File: src/rtl/sd_spi_pkg.sv
// Shared FSM encoding and 50 MHz timing defaults for the SD-card SPI front end.
package sd_spi_pkg;

    typedef enum logic [1:0] {StIdle, StGrant, StGap} sd_state_e;

    localparam int unsigned INIT_DIV_DEF = 62;  // ~397 kHz identification clock
    localparam int unsigned FAST_DIV_DEF = 1;   // 12.5 MHz data-transfer clock
    localparam int unsigned GAP_CLKS_DEF = 8;

endpackage

File: src/rtl/sd_sck_gen.sv
// SPI clock generator: divides clk into sd_ck and emits registered edge strobes for the clients.
module sd_sck_gen
    import sd_spi_pkg::*;
#(
    parameter int unsigned DIV_W    = 8,
    parameter int unsigned INIT_DIV = INIT_DIV_DEF,
    parameter int unsigned FAST_DIV = FAST_DIV_DEF
) (
    input  logic clk,
    input  logic rst_n,
    input  logic run,
    input  logic div_sel,
    input  logic force_low,
    output logic sd_ck,
    output logic sck_rise,
    output logic sck_fall
);

    logic [DIV_W-1:0] div_cnt_q, div_cnt_d;
    logic [DIV_W-1:0] cur_div_q, cur_div_d;
    logic             sd_ck_q, sd_ck_d;
    logic             rise_q, rise_d;
    logic             fall_q, fall_d;

    always_comb begin
        div_cnt_d = div_cnt_q;
        cur_div_d = cur_div_q;
        sd_ck_d   = sd_ck_q;
        rise_d    = 1'b0;
        fall_d    = 1'b0;
        if (!run || force_low) begin
            div_cnt_d = '0;
            sd_ck_d   = 1'b0;
        end else begin
            // Ratio only changes at the start of a low phase, so no runt pulses reach the card.
            if (!sd_ck_q && (div_cnt_q == '0)) begin
                cur_div_d = div_sel ? DIV_W'(FAST_DIV) : DIV_W'(INIT_DIV);
            end
            if (div_cnt_q == cur_div_d) begin
                div_cnt_d = '0;
                sd_ck_d   = ~sd_ck_q;
                rise_d    = ~sd_ck_q;
                fall_d    = sd_ck_q;
            end else begin
                div_cnt_d = div_cnt_q + DIV_W'(1);
            end
        end
    end

    always_ff @(posedge clk or negedge rst_n) begin
        if (!rst_n) begin
            div_cnt_q <= '0;
            cur_div_q <= DIV_W'(INIT_DIV);
            sd_ck_q   <= 1'b0;
            rise_q    <= 1'b0;
            fall_q    <= 1'b0;
        end else begin
            div_cnt_q <= div_cnt_d;
            cur_div_q <= cur_div_d;
            sd_ck_q   <= sd_ck_d;
            rise_q    <= rise_d;
            fall_q    <= fall_d;
        end
    end

    assign sd_ck    = sd_ck_q;
    assign sck_rise = rise_q;
    assign sck_fall = fall_q;

endmodule

File: src/rtl/sd_spi_mux.sv
// Shares one SD-card SPI pin set between NUM_CH client engines with round-robin ownership,
// a CSn-high gap between owners, and a slow/fast SCK chosen by init_done.
module sd_spi_mux
    import sd_spi_pkg::*;
#(
    parameter int unsigned NUM_CH   = 3,
    parameter int unsigned DIV_W    = 8,
    parameter int unsigned INIT_DIV = INIT_DIV_DEF,
    parameter int unsigned FAST_DIV = FAST_DIV_DEF,
    parameter int unsigned GAP_CLKS = GAP_CLKS_DEF
) (
    input  logic              clk,
    input  logic              rst_n,
    input  logic              reinit,
    input  logic              sd_miso,
    output logic              sd_ck,
    output logic              sd_mosi,
    output logic              sd_csn,
    input  logic [NUM_CH-1:0] ch_req,
    input  logic [NUM_CH-1:0] ch_done,
    input  logic [NUM_CH-1:0] ch_mosi,
    input  logic [NUM_CH-1:0] ch_csn,
    output logic [NUM_CH-1:0] ch_grant,
    output logic              sck_rise,
    output logic              sck_fall,
    output logic              init_done,
    output logic              busy
);

    localparam int unsigned CH_W  = $clog2(NUM_CH);
    localparam int unsigned GAP_W = $clog2(GAP_CLKS + 1);

    sd_state_e         state_q, state_d;
    logic [CH_W-1:0]   grant_idx_q, grant_idx_d;
    logic [NUM_CH-1:0] grant_q, grant_d;
    logic [CH_W-1:0]   rr_ptr_q, rr_ptr_d;
    logic [GAP_W-1:0]  gap_cnt_q, gap_cnt_d;
    logic              init_done_q, init_done_d;
    logic              sd_mosi_q, sd_mosi_d;
    logic              sd_csn_q, sd_csn_d;

    logic [NUM_CH-1:0] elig;
    logic [31:0]       scan;
    logic [CH_W-1:0]   scan_idx;
    logic [CH_W-1:0]   pick_idx;
    logic              pick_vld;
    logic              sck_force_low;

    // Card MISO goes straight to the clients; nothing in here consumes it.
    logic miso_unused;
    assign miso_unused = sd_miso;

    // A reinit pulse must already block the data channels in the cycle it arrives.
    always_comb begin
        elig     = (init_done_q && !reinit) ? ch_req : (ch_req & NUM_CH'(1));
        pick_vld = 1'b0;
        pick_idx = '0;
        scan     = '0;
        scan_idx = '0;
        for (int unsigned i = 0; i < NUM_CH; i++) begin
            scan     = (32'(rr_ptr_q) + i) % NUM_CH;
            scan_idx = CH_W'(scan);
            if (!pick_vld && elig[scan_idx]) begin
                pick_vld = 1'b1;
                pick_idx = scan_idx;
            end
        end
    end

    always_comb begin
        state_d       = state_q;
        grant_idx_d   = grant_idx_q;
        grant_d       = grant_q;
        rr_ptr_d      = rr_ptr_q;
        gap_cnt_d     = gap_cnt_q;
        init_done_d   = init_done_q;
        sd_mosi_d     = 1'b1;
        sd_csn_d      = 1'b1;
        sck_force_low = 1'b0;
        unique case (state_q)
            StIdle: begin
                if (pick_vld) begin
                    state_d     = StGrant;
                    grant_idx_d = pick_idx;
                    grant_d     = NUM_CH'(1) << pick_idx;
                end
            end
            StGrant: begin
                if (ch_done[grant_idx_q]) begin
                    state_d   = StGap;
                    grant_d   = '0;
                    gap_cnt_d = '0;
                    rr_ptr_d  = (grant_idx_q == CH_W'(NUM_CH - 1)) ? '0
                                                                   : grant_idx_q + CH_W'(1);
                    if (grant_idx_q == '0) begin
                        init_done_d = 1'b1;
                    end
                end else begin
                    sd_mosi_d = ch_mosi[grant_idx_q];
                    sd_csn_d  = ch_csn[grant_idx_q];
                end
            end
            StGap: begin
                if (sck_rise) begin
                    if (gap_cnt_q == GAP_W'(GAP_CLKS - 1)) begin
                        state_d       = StIdle;
                        sck_force_low = 1'b1;
                    end else begin
                        gap_cnt_d = gap_cnt_q + GAP_W'(1);
                    end
                end
            end
            default: state_d = StIdle;
        endcase
        if (reinit) begin
            init_done_d = 1'b0;
        end
    end

    always_ff @(posedge clk or negedge rst_n) begin
        if (!rst_n) begin
            state_q     <= StIdle;
            grant_idx_q <= '0;
            grant_q     <= '0;
            rr_ptr_q    <= CH_W'(1);
            gap_cnt_q   <= '0;
            init_done_q <= 1'b0;
            sd_mosi_q   <= 1'b1;
            sd_csn_q    <= 1'b1;
        end else begin
            state_q     <= state_d;
            grant_idx_q <= grant_idx_d;
            grant_q     <= grant_d;
            rr_ptr_q    <= rr_ptr_d;
            gap_cnt_q   <= gap_cnt_d;
            init_done_q <= init_done_d;
            sd_mosi_q   <= sd_mosi_d;
            sd_csn_q    <= sd_csn_d;
        end
    end

    sd_sck_gen #(
        .DIV_W    (DIV_W),
        .INIT_DIV (INIT_DIV),
        .FAST_DIV (FAST_DIV)
    ) u_sck_gen (
        .clk       (clk),
        .rst_n     (rst_n),
        .run       (state_q != StIdle),
        .div_sel   (init_done_q),
        .force_low (sck_force_low),
        .sd_ck     (sd_ck),
        .sck_rise  (sck_rise),
        .sck_fall  (sck_fall)
    );

    assign sd_mosi   = sd_mosi_q;
    assign sd_csn    = sd_csn_q;
    assign ch_grant  = grant_q;
    assign init_done = init_done_q;
    assign busy      = (state_q != StIdle);

endmodule

File: config.mk
export PLATFORM = asap7
export DESIGN_NAME = sd_spi_mux
export DESIGN_NICKNAME = d
export VERILOG_FILES = /design/src/rtl/sd_spi_pkg.sv /design/src/rtl/sd_sck_gen.sv /design/src/rtl/sd_spi_mux.sv
export SDC_FILE = /design/constraint.sdc
export NUM_CORES = 1
export LEC_CHECK = 0
export ABC_AREA = 1
export BUFFER_PORTS_ARGS = -buffer_cell BUFx4_ASAP7_75t_R
export CAP_MARGIN = 20
export CORE_MARGIN = 3
export CORE_UTILIZATION = 48
export CORNER = TC
export CTS_CLUSTER_SIZE = 40
export DETAILED_ROUTE_END_ITERATION = 7
export GPL_TIMING_DRIVEN = 0
export PLACE_DENSITY = 0.71
export SLEW_MARGIN = 20
export SYNTH_ARGS = -nofsm -noshare
export SYNTH_HDL_FRONTEND = slang
export SYNTH_HIERARCHICAL = 1
export SYNTH_MINIMUM_KEEP_SIZE = 0
export SYNTH_SLANG_ARGS = --single-unit
File: constraint.sdc
# times in ps, capacitances in fF
create_clock -name clk -period 320 [get_ports clk]
set_input_delay 32 -clock clk [delete_from_list [all_inputs] [get_ports clk]]
set_output_delay 32 -clock clk [all_outputs]
set_load 10 [all_outputs]
* Word-level counts from Yosys, hierarchy flattened *
Cells that the tools add are included.

cells by class
  shift operators = 1
  $lt $le $gt $ge = 4
  eq/ne operators = 10
  divide/modulo/power cells = 3
  bitwise gates (word level) = 1
  reduce and logical (&&, ||, !) cells = 26
  multiplexer cells = 54
  add/sub/neg operators = 5

operators with widths
  cell                                                                          count
  32-bit by 2-bit modulo with 32-bit output, second input constant              2
  2-bit by 2-bit modulo with 32-bit output, second input constant               1
  8-bit 2-to-1 mux                                                              4
  1-bit 2-to-1 mux                                                              26
  2-bit 2-to-1 mux                                                              8
  2-bit nonzero test                                                            7
  1-bit binary-select mux with 2-bit select                                     6
  2-bit by 3-bit less-than comparator with 1-bit output, second input constant  4
  4-bit 2-to-1 mux                                                              3
  3-bit 2-to-1 mux                                                              3
  8-bit by 1-bit adder with 8-bit output, second input constant                 1
  8-bit equality test                                                           1
  8-bit logical NOT                                                             1
  2-bit inequality test, second input constant                                  4
  4-bit one-hot mux with 2 select lines                                         1
  4-bit AND reduction                                                           2
  6-bit 2-to-1 mux                                                              1
  2-bit one-hot mux with 3 select lines                                         1
  3-bit one-hot mux with 2 select lines                                         1
  3-bit AND reduction                                                           2
  1-bit logical NOT                                                             5
  4-bit by 1-bit adder with 4-bit output, second input constant                 1
  2-bit equality test, second input constant                                    2
  4-bit by 3-bit equality test with 1-bit output, second input constant         1
  other kinds (11)                                                              16

word-level totals
  input bits = 16
  output and inout port bits = 10
  logic and storage cells = 117
  register bits = 35

* Depth between registers and ports, before layout *
Gate-level depths: netlist of the first run.

  depth in word-level cells = 15
  mapped depth = 13
  depth with buffers taken out = 12

* By module *
Netlist of the first run, hierarchy kept.

by module, submodules not included
  module      cells an instance  instances  area an instance (µm²)
  sd_sck_gen  157                1          21.258
  sd_spi_mux  137                1          17.248

* Least setup slack after synthesis of the first run *
OpenSTA, ideal clock, no wires.

  kind = flip-flop to flip-flop
  from = reg init_done_q (netlist: init_done)
  to = reg u_sck_gen.sd_ck_q (netlist: u_sck_gen/sd_ck)
  arrival = 365.0 ps
  library setup time = 24.2 ps
  cell stages (with the launch flop) = 10
  slack = -69.2 ps
  path through = DFFASRHQNx1 > INVx1 > INVx1 > NAND3x2 > NAND3x1 > NAND2x1 > NAND3x1 > OAI21x1 > NAND2x1 > NAND2x1

between the ends
  word-level cells in the longest chain between the ends = 5

ends and longest elaborated chain
  item                          line               text
  start, declared               sd_spi_mux.sv:38   logic init_done_q, init_done_d;
  start signal, assigned        sd_spi_mux.sv:136  init_done_q <= init_done_d;
  6-bit 2-to-1 mux              sd_sck_gen.sv:37   cur_div_d = div_sel ? DIV_W'(FAST_DIV) : DIV_W'(INIT_DIV);
  8-bit 2-to-1 mux              sd_sck_gen.sv:36   if (!sd_ck_q && (div_cnt_q == '0)) begin
  8-bit 2-to-1 mux              sd_sck_gen.sv:31   if (!run || force_low) begin
  8-bit equality test           sd_sck_gen.sv:39   if (div_cnt_q == cur_div_d) begin
  2-bit nonzero test (no line)  -
  end signal, assigned          sd_sck_gen.sv:60   sd_ck_q <= sd_ck_d;
  end, declared                 sd_sck_gen.sv:21   logic sd_ck_q, sd_ck_d;

Every way passes these cells. The select of a mux whose other input is x is not followed.
A chain may end at the register's enable or synchronous reset.

* Final worst setup path of the first run *
  from = reg u_sck_gen.div_cnt_q[5]
  to = reg u_sck_gen.div_cnt_q[1]

between the ends
  word-level cells in the longest chain between the ends = 7

ends and longest elaborated chain
  item                        line              text
  start, declared             sd_sck_gen.sv:19  logic [DIV_W-1:0] div_cnt_q, div_cnt_d;
  start signal, assigned      sd_sck_gen.sv:58  div_cnt_q <= div_cnt_d;
  8-bit logical NOT           sd_sck_gen.sv:36
  1-bit logical AND           sd_sck_gen.sv:36
  8-bit 2-to-1 mux            sd_sck_gen.sv:36
  8-bit 2-to-1 mux            sd_sck_gen.sv:31
  8-bit equality test *       sd_sck_gen.sv:39
  8-bit 2-to-1 mux *          sd_sck_gen.sv:39
  8-bit 2-to-1 mux *          sd_sck_gen.sv:31
  net u_sck_gen.div_cnt_d[1]  sd_sck_gen.sv:19

The timed path passes the listed nets; every way through them passes the cells marked *. The select of a mux whose other input is x is not followed.

==> results of run 1 <==
## layout make-up
class | instances | share of cell area (%)
multi-input cells | 199 | 46.4
flip-flops and latches | 35 | 27.8
repair buffers | 53 | 10.9
inverters | 55 | 5.53
well taps | 64 | 3.91
tie cells | 35 | 3.21
clock buffers | 7 | 1.56
plain buffers | 3 | 0.794
## repair_timing
action | in CTS | in global routing
hold buffers | 2 | 0
setup endpoints to repair | 11 | 11
resized for setup | 1 | 1
endpoints found under the hold margin | 28 | 0
setup buffers | 20 | 7
pin swaps | 12 | 12
## power groups by stage
stage / logic (µW) / clock network, µW / registers [µW]
6_report: 673 / 83.0 / 195
5_1_grt: 707 / 87.2 / 197
4_1_cts: 650 / 83.6 / 195
3_5_place_dp: 589 / 0 / 202
3_3_place_gp: 585 / 0 / 202
2_1_floorplan: 516 / 0 / 198
## cells in the final DEF (no fill, tap or decap)
master and n:
OR2x2 1, AND2x2 10, INVx3 1, BUFx10 1, NOR2x1 33, AO21x1 11, AOI21x1 16, INVx2 4
BUFx4 24, NOR3x2 2, NAND2x2 6, TIEHIx1 35, OR3x1 4, BUFx8 1, BUFx3 24, INVx4 2
AND2x4 1, NAND2x1 37, OA21x2 1, OR4x1 1, OAI21x1 34, OA22x2 1, BUFx6f 6, NAND3x2 1
NOR3x1 3, AO22x1 1, AOI221x1 1, OA31x2 1, NOR2x2 5, INVx1 47, DFFASRHQNx1 35, AND5x1 2
INVx5 1, AND3x1 9, NAND3x1 9, BUFx2 7, XOR2x2 9
## metrics by stage
step	cells	util, %	power (µW)
2_1_floorplan	327	-	714
3_3_place_gp	415	57.5	786
3_5_place_dp	415	57.5	791
4_1_cts	444	61.2	929
5_1_grt	451	62.0	992
6_report	451	62.0	951
## state kept, by name (all words and copies together), names as in the netlist
register             cells
rr_ptr_q                 2
gap_cnt_q                4
ch_grant                 3
sd_csn                   1
init_done                1
u_sck_gen/div_cnt_q      8
u_sck_gen/sd_ck          1
u_sck_gen/cur_div_q      8
state_q                  2
grant_idx_q              2
u_sck_gen/sck_fall       1
u_sck_gen/sck_rise       1
sd_mosi                  1
## worst max-delay path, cell delays in order, from the launching register on
cell and delay (ps):
DFFASRHQNx1 66, BUFx6f 23, NAND2x2 16, NOR2x1 19, NAND2x2 28, NOR2x1 23, OAI21x1 22, INVx1 13
NAND2x1 13, NOR2x1 12, NAND2x1 17, OAI21x1 19, BUFx6f 27, NOR3x1 13
## worst paths after layout
check                      depth (start not counted)                              from                            endpoint
max                                               13  u_sck_gen/div_cnt_q[5]$_DFF_PN0_    u_sck_gen/div_cnt_q[1]$_DFF_PN0_
min                                                2                             rst_n            gap_cnt_q[1]$_DFFE_PN0P_
max reg2reg                                       13  u_sck_gen/div_cnt_q[5]$_DFF_PN0_    u_sck_gen/div_cnt_q[1]$_DFF_PN0_
min reg2reg                                        1          gap_cnt_q[3]$_DFFE_PN0P_            gap_cnt_q[3]$_DFFE_PN0P_
max in group asynchronous                          2                             rst_n  u_sck_gen/cur_div_q[1]$_DFFE_PN1N_
min in group clk                                   3                            reinit               init_done$_DFFE_PN0P_
## cells by family (layout without fill, tap and decap cells)
family | Yosys count | count (layout)
compound gates | 66 | 66
xor+xnor | 9 | 9
buf+inv | 58 | 118
flops | 35 | 35
other cells | 2 | 35
simple gates | 124 | 124
## per-layer routing
metal / track usage, % / up-vias / share of wire [%] / routed length [µm]
M1: - / 1075 / - / -
M2: 8.50 / 1438 / 39 / 279
M3: 8.03 / 110 / 50 / 356
M4: 0.970 / 23 / 6.6 / 47
M5: 1.34 / 2 / 3.9 / 28
M6: 0 / 0 / 0 / 0
M7: 0 / - / 0 / 0
==> impl_metrics.toml, run 1 <==
[power]
power_switching_uw = 494
power_density_mw_per_mm2 = 19900
switching_share_pct = 52.0
vdd_ir_drop_max_mv = 4.81
p_clk_share_pct = 8.7
p_int_uw = 457
p_seq_share_pct = 20.5
p_comb_share_pct = 70.8
power.leakage_uw = 0.0362

[placement]
post-place-ws_ps = -61.2
gp_congestion = 0.552
placed_area_um2 = 44.3
io_buffers = 24
dpl.hpwl_um = 538

[synthesis]
syn-cell-area_um2 = 38.5
synth_comb_area_leader = "simple AND/OR/NAND/NOR gates"
syn_inst = 294
ys_ff_latch = 35
yosysTopAreaCellShare_pct = 34.5
synthSimpleGateAreaFrac_pct = 34.0
avgSynthCellArea_um2 = 0.131
post-synth-top-count-cell = "INVx1"
synth-compound-area-share_pct = 19.7
yosysWarnings = 33
netlist_top_cells_count = "48 x INVx1, 37 x NAND2x1, 35 x DFFASRHQNx1"
ys_types = 33
yosys-top-cells-area = "DFFASRHQNx1 34%, OAI21x1 10%, NAND2x1 8.4%"
synth-xor-area-share_pct = 3.75
yosys_most_used_dff = "DFFASRHQNx1"
async_reset_ff_share_pct = 100
synth_area_leader_cell = "DFFASRHQNx1"
yosys.area_share.adder_pct = 0
ys_seq_area_share_pct = 34.5

[timing]
rsz0062_at_grt = "yes"
min_period_over_period_pct = 104
max_freq_ghz = 2.99
report.final.slew_viol_count = 0
skew_ps = 5.65
tns_ps = -94.4
maxSlewHeadroom_pct = 68.3
worstMarginPinSlew_ps = 101
fin_crit_ps = 334
hold_violations = 0
setup_viol = 11
timing.final.ws_setup_ps = -13.9
holdWs_ps = 1.89

[clocking]
clock_latency_ps = 53
clk_pin_slew_ps = 34
htree_levels = 2
cts_root_buffer = "BUFx2"
cts_tree = "done"
numCtsBuffers = 5
clock-sinks = 35
clk_path_buf_depth = 2

[worst_setup_path]
crit_required_ps = 353
cp-start-kind = "flop"
rrSetupSlack_ps = -14
crit_type = "reg2reg"
end_kind = "flop"
worstPathArrival_ps = 367
crit_fanout = 7

[floorplan]
core.rowCount = 32
die_x_um = 15.0
die_y_um = 15.0
ios = 26
core_area_um2 = 77.0
start_util_pct = 50.0
fp.dieArea_um2 = 224

[drt]
firstDrtPassIters = 4
wl_um = 711
ant_nets = 0
drt_iter0_markers = 61
vias_per_cell = 5.87
drcViolationCount = 0
wire_per_inst_um = 1.58
via_count = 2648

[global_route]
grt_pass1_vias = 2487
grt_max_degree = 36
track_usage_pct = 3.90
grt_overflow = 0
grt_pass1_wl_um = 1180

[outcome]
violations = "negative setup slack"
status = "complete, but fails checks"

[final_layout]
final-seq-area_um2 = 13.3
area_delta_synth_final_pct = 24.0
nets = 403
diodes = 0
multi_input_area_um2 = 22.1
final_area_um2 = 47.8
n_fill_cell = 428
drive_above_1_share_pct = 28.2

[worst_hold_path]
hold_class = "in2async"

[run]
drv_cap = 0
(Power assumes the default switching activity.)
==> inputs of run 2 (changes only) <==
CORE_UTILIZATION = 33   (was 48)
PLACE_DENSITY = not set   (was 0.71)
SLEW_MARGIN = 40   (was 20)
==> run 2 against run 1 <==
  * The flow still finishes with violations (negative setup slack)
  * Register-to-register slack improved by 4 ps
  * Cell count rose by 4.0%
  * Setup slack improved by 4.3 ps
  * Routed wire length rose by 3.9%
  * Clock skew fell by 1.6 ps
  * Non-clock buffer count rose by 3
  * Critical path depth did not move
  * Power rose by 4.4%
  * Critical path type unchanged
==> impl_metrics.toml, run 2 (synthesis results as in run 1) <==
[outcome]
status = "complete, but fails checks"
violations = "negative setup slack"

[floorplan]
fp.dieArea_um2 = 282
core.rowCount = 39
core_area_um2 = 113
start_util_pct = 34.0
die_y_um = 16.8
die_x_um = 16.8
ios = 26

[drt]
wire_per_inst_um = 1.58
ant_nets = 0
m2_length_um = 267
drcViolationCount = 0
drt_iter0_markers = 65
wl_m4_um = 84
wl_m3_um = 371
highest_layer = "M5"
vias_per_cell = 5.59
wl_um = 739
via_count = 2622
firstDrtPassIters = 5

[worst_hold_path]
hold_class = "in2async"

[timing]
setup_viol = 11
fin_crit_ps = 330
skew_ps = 4.05
worstMarginPinSlew_ps = 95.1
max_freq_ghz = 3.03
rsz0062_at_grt = "yes"
hold_violations = 0
maxSlewHeadroom_pct = 70.3
report.final.slew_viol_count = 0
holdWs_ps = 3.79
min_period_over_period_pct = 103
timing.final.ws_setup_ps = -9.60

[final_layout]
reg_top3 = "u_sck_gen/cur_div_q (8), u_sck_gen/div_cnt_q (8), gap_cnt_q (4)"
layout_commonest_cell = "INVx1"
drive_above_1_share_pct = 30.2
diodes = 0
final_area_um2 = 49.3
area_delta_synth_final_pct = 27.9
final_cells = 469
nets = 406
finish.utilization_pct = 43.5
final_cell_mix = "47 x INVx1, 36 x NAND2x1, 35 x DFFASRHQNx1, 35 x TIEHIx1, 34 x OAI21x1"

[worst_setup_path]
reg2regPathDepth = 13
crit_required_ps = 361
cp-start-kind = "flop"
crit_fanout = 6
end_kind = "flop"
worstPathArrival_ps = 370
crit_type = "reg2reg"

[global_route]
track_usage_pct = 3.20
grt_max_degree = 36
grt_pass1_wl_um = 1200
grt_pass1_vias = 2582
grt_overflow = 0

[power]
power_density_mw_per_mm2 = 20100
power.leakage_uw = 0.0376
vdd_ir_drop_max_mv = 6.31

[clocking]
clock-sinks = 35
cts_root_buffer = "BUFx4"
numCtsBuffers = 5
htree_levels = 2
clk_path_buf_depth = 2
clock_latency_ps = 56
clk_pin_slew_ps = 23
cts_tree = "done"

[placement]
gp_congestion = 0.524
dpl.hpwl_um = 574
post-place-ws_ps = -66.9
io_buffers = 24
placed_area_um2 = 44.7
dp.cells = 429

[run]
drv_cap = 0
[run 2: changes by cell type in the layout (fill, tap and decap cells not counted), sizes merged]
cell / previous run / this run
BUF: 63 / 66
INV: 55 / 56
[run 2: through the flow]
step | setup TNS [ps] | power [µW]
6_report | -72.9 | 992
5_1_grt | -209 | 1040
4_1_cts | -115 | 970
3_5_place_dp | -576 | 795
3_3_place_gp | -556 | 793
2_1_floorplan | -231 | 714
[run 2: layer usage]
metal  up-vias  GRT usage, %
M4          15          2.04
M2        1431          6.33
M7           -             0
M1        1080             -
M5           0         0.701
M6           0             0
M3          96          6.50
[run 2: what timing repair did]
item                       CTS  global route
setup endpoints to repair   11            11
hold buffers                 2             0
resized for setup            2             5
pin swaps                   18            16
setup buffers               24             6
hold endpoints to repair    28             0
[run 2: final timing paths]
path / start / endpoint / slack (ps)
min reg2reg: gap_cnt_q[3]$_DFFE_PN0P_ / gap_cnt_q[3]$_DFFE_PN0P_ / 56
min in group clk: reinit / init_done$_DFFE_PN0P_ / 6
max: u_sck_gen/div_cnt_q[5]$_DFF_PN0_ / u_sck_gen/div_cnt_q[2]$_DFF_PN0_ / -10
max reg2reg: u_sck_gen/div_cnt_q[5]$_DFF_PN0_ / u_sck_gen/div_cnt_q[2]$_DFF_PN0_ / -10
max in group asynchronous: rst_n / u_sck_gen/cur_div_q[5]$_DFFE_PN1N_ / 259
min: rst_n / gap_cnt_q[0]$_DFFE_PN0P_ / 4
[run 2: layout make-up]
type,count,area (µm²)
clock inverters,1,0.0729
tie cells,35,1.53
repair buffers,56,5.63
multi-input cells,199,22.6
well taps,78,2.27
clock buffers,7,0.889
flip-flops and latches,35,13.3
inverters,55,2.64
fillers,588,63.9
plain buffers,3,0.379
[run 2: critical path: stages (launching register included)]
cell         delay (ps)
DFFASRHQNx1          63
BUFx6f               23
NAND2x2              14
BUFx6f               20
NOR3x2               21
BUFx6f               27
AOI21x1              18
OAI21x1              13
NAND2x1              15
NOR2x1               12
NAND2x1              18
OAI21x1              24
BUFx3                31
NOR2x1               10
[run 2: where the power goes]
| part | internal (µW) | switching, µW | total [µW] |
|---|---|---|---|
| logic | 275 | 426 | 701 |
| clock network | 52.9 | 43.7 | 96.6 |
| registers | 157 | 38.0 | 195 |
==> inputs of run 3 (changes only) <==
clock period = 380 ps   (was 320 ps; I/O delays follow)
==> run 3 against run 2 <==
  * The run now ends clean
  * Largest power group unchanged
  * Critical path type unchanged
  * Highest routed layer unchanged
  * Sequential share of layout area rose by 1.7 points
  * Clock power fell by 22%
  * Count of clock-buffer cells in the layout rose by 1
  * Final area fell by 6.1%
  * Maximum frequency fell by 8.7%
  * Sequential power fell by 14%
  * Cell count fell by 5.1%
==> impl_metrics.toml, run 3 (synthesis results as in run 1) <==
[outcome]
status = "completed"

[clocking]
clk_path_buf_depth = 2
clock-sinks = 35
cts_tree = "done"
clock_latency_ps = 56
numCtsBuffers = 5
cts_root_buffer = "BUFx4"
ctsResizeCount = 0
clk_pin_slew_ps = 22
htree_levels = 2

[run]
drv_cap = 0

[final_layout]
area_delta_synth_final_pct = 20.2
reg_top3 = "u_sck_gen/cur_div_q (8), u_sck_gen/div_cnt_q (8), gap_cnt_q (4)"
final_area_um2 = 46.3
layout_commonest_cell = "INVx1"
nets = 382
final_cell_mix = "47 x INVx1, 37 x NAND2x1, 35 x DFFASRHQNx1, 35 x TIEHIx1, 34 x OAI21x1"
finish.utilization_pct = 40.9
diodes = 0
drive_above_1_share_pct = 24.3
n_fill_cell = 592

[floorplan]
ios = 26
fp.dieArea_um2 = 282
die_y_um = 16.8
start_util_pct = 34.0
core.rowCount = 39
core_area_um2 = 113
die_x_um = 16.8

[power]
power.leakage_uw = 0.0330
power_density_mw_per_mm2 = 16300
vdd_ir_drop_max_mv = 6.35

[worst_setup_path]
end_kind = "flop"
cp_slowest_cell = "DFFASRHQNx1"
cp_top_family = "simple AND/OR/NAND/NOR gates"
cp-start-kind = "flop"
cp_common_cell = "NAND2x1"
crit_required_ps = 417
crit_fanout = 10
worst_path_largest_cell_delay_ps = 85
crit_type = "reg2reg"
crit_buf_inv = 1
crit_chain = "NAND2x2, NOR3x2, NAND3x2, NAND3x1, NAND2x1, NOR2x1, NAND2x1, OAI21x1, BUFx6f, NOR3x1"
worstPathArrival_ps = 398

[timing]
skew_ps = 3.55
worstMarginPinSlew_ps = 93.5
setup_viol = 0
report.final.slew_viol_count = 0
fin_crit_ps = 361
min_period_over_period_pct = 95.0
holdWs_ps = 11.5
max_freq_ghz = 2.77
rsz0062_at_grt = "no"
hold_violations = 0
maxSlewHeadroom_pct = 70.8

[worst_hold_path]
hold_class = "in2async"

[placement]
io_buffers = 24
placed_area_um2 = 44.7
gp_congestion = 0.517
dpl.hpwl_um = 570

[drt]
wire_per_inst_um = 1.60
drcViolationCount = 0
drt_iter0_markers = 37
via_count = 2528
ant_nets = 0
vias_per_cell = 5.68
wl_um = 710
firstDrtPassIters = 3

[global_route]
grt_overflow = 0
grt_pass1_vias = 2421
track_usage_pct = 3.13
grt_max_degree = 36
grt_pass1_wl_um = 1170
run 3: cell types whose count changed in the layout (fill, tap and decap cells not counted), moves of 2 or more:
cell    before  now
BUFx3       24    6
BUFx6f       9    3
BUFx2        2    4
NOR2x1      31   33
NOR2x2       7    5
run 3: layout make-up:
class                   instances  area [µm²]  share of cell area [%]
plain buffers                   3       0.379                   0.819
well taps                      78        2.27                    4.91
flip-flops and latches         35        13.3                    28.7
clock buffers                   8       0.860                    1.86
multi-input cells             199        22.1                    47.9
repair buffers                 32        3.18                    6.87
inverters                      55        2.64                    5.70
tie cells                      35        1.53                    3.31
run 3: per-stage QoR:
| step | cells | worst slack, ps | setup TNS (ps) | total power, µW |
|---|---|---|---|---|
| CTS | 443 | 7.52 | 0 | 761 |
| global placement | 429 | -13.0 | -13.0 | 667 |
| floorplan | 327 | 23.5 | 0 | 602 |
| global route | 445 | 2.93 | 0 | 791 |
| finish | 445 | 19.1 | 0 | 755 |
| detailed placement | 429 | -13.8 | -13.8 | 670 |
run 3: timing repair:
action | in CTS | in global routing
endpoints found under the hold margin | 23 | 0
setup buffers | 4 | 2
pin swaps | 1 | 0
hold buffers | 2 | 0
endpoints found under the setup margin | 1 | 8
run 3: layer usage:
metal,GRT usage [%],routed length (µm),vias to the layer above
M3,5.88,338,68
M4,2.01,78,17
M1,-,-,1034
M6,0,0,0
M7,0,0,-
M2,6.74,277,1409
M5,0.687,15,0
run 3: power by group:
part / internal, µW / switching [µW]
registers: 132 / 35.8
clock network: 39.9 / 35.9
logic: 177 / 334
total: 349 / 405
run 3: path summary, 6_finish.rpt:
kind                                                  start                            endpoint  slack [ps]  cells past startpoint
hold / removal                                        rst_n            gap_cnt_q[1]$_DFFE_PN0P_          11                      2
max in group asynchronous                             rst_n  u_sck_gen/cur_div_q[1]$_DFFE_PN1N_         314                      2
setup / recovery           u_sck_gen/div_cnt_q[0]$_DFF_PN0_    u_sck_gen/div_cnt_q[1]$_DFF_PN0_          19                     10
min in group clk                                     reinit               init_done$_DFFE_PN0P_          12                      3
hold reg to reg                    gap_cnt_q[3]$_DFFE_PN0P_            gap_cnt_q[3]$_DFFE_PN0P_          56                      1
setup reg to reg           u_sck_gen/div_cnt_q[0]$_DFF_PN0_    u_sck_gen/div_cnt_q[1]$_DFF_PN0_          19                     10
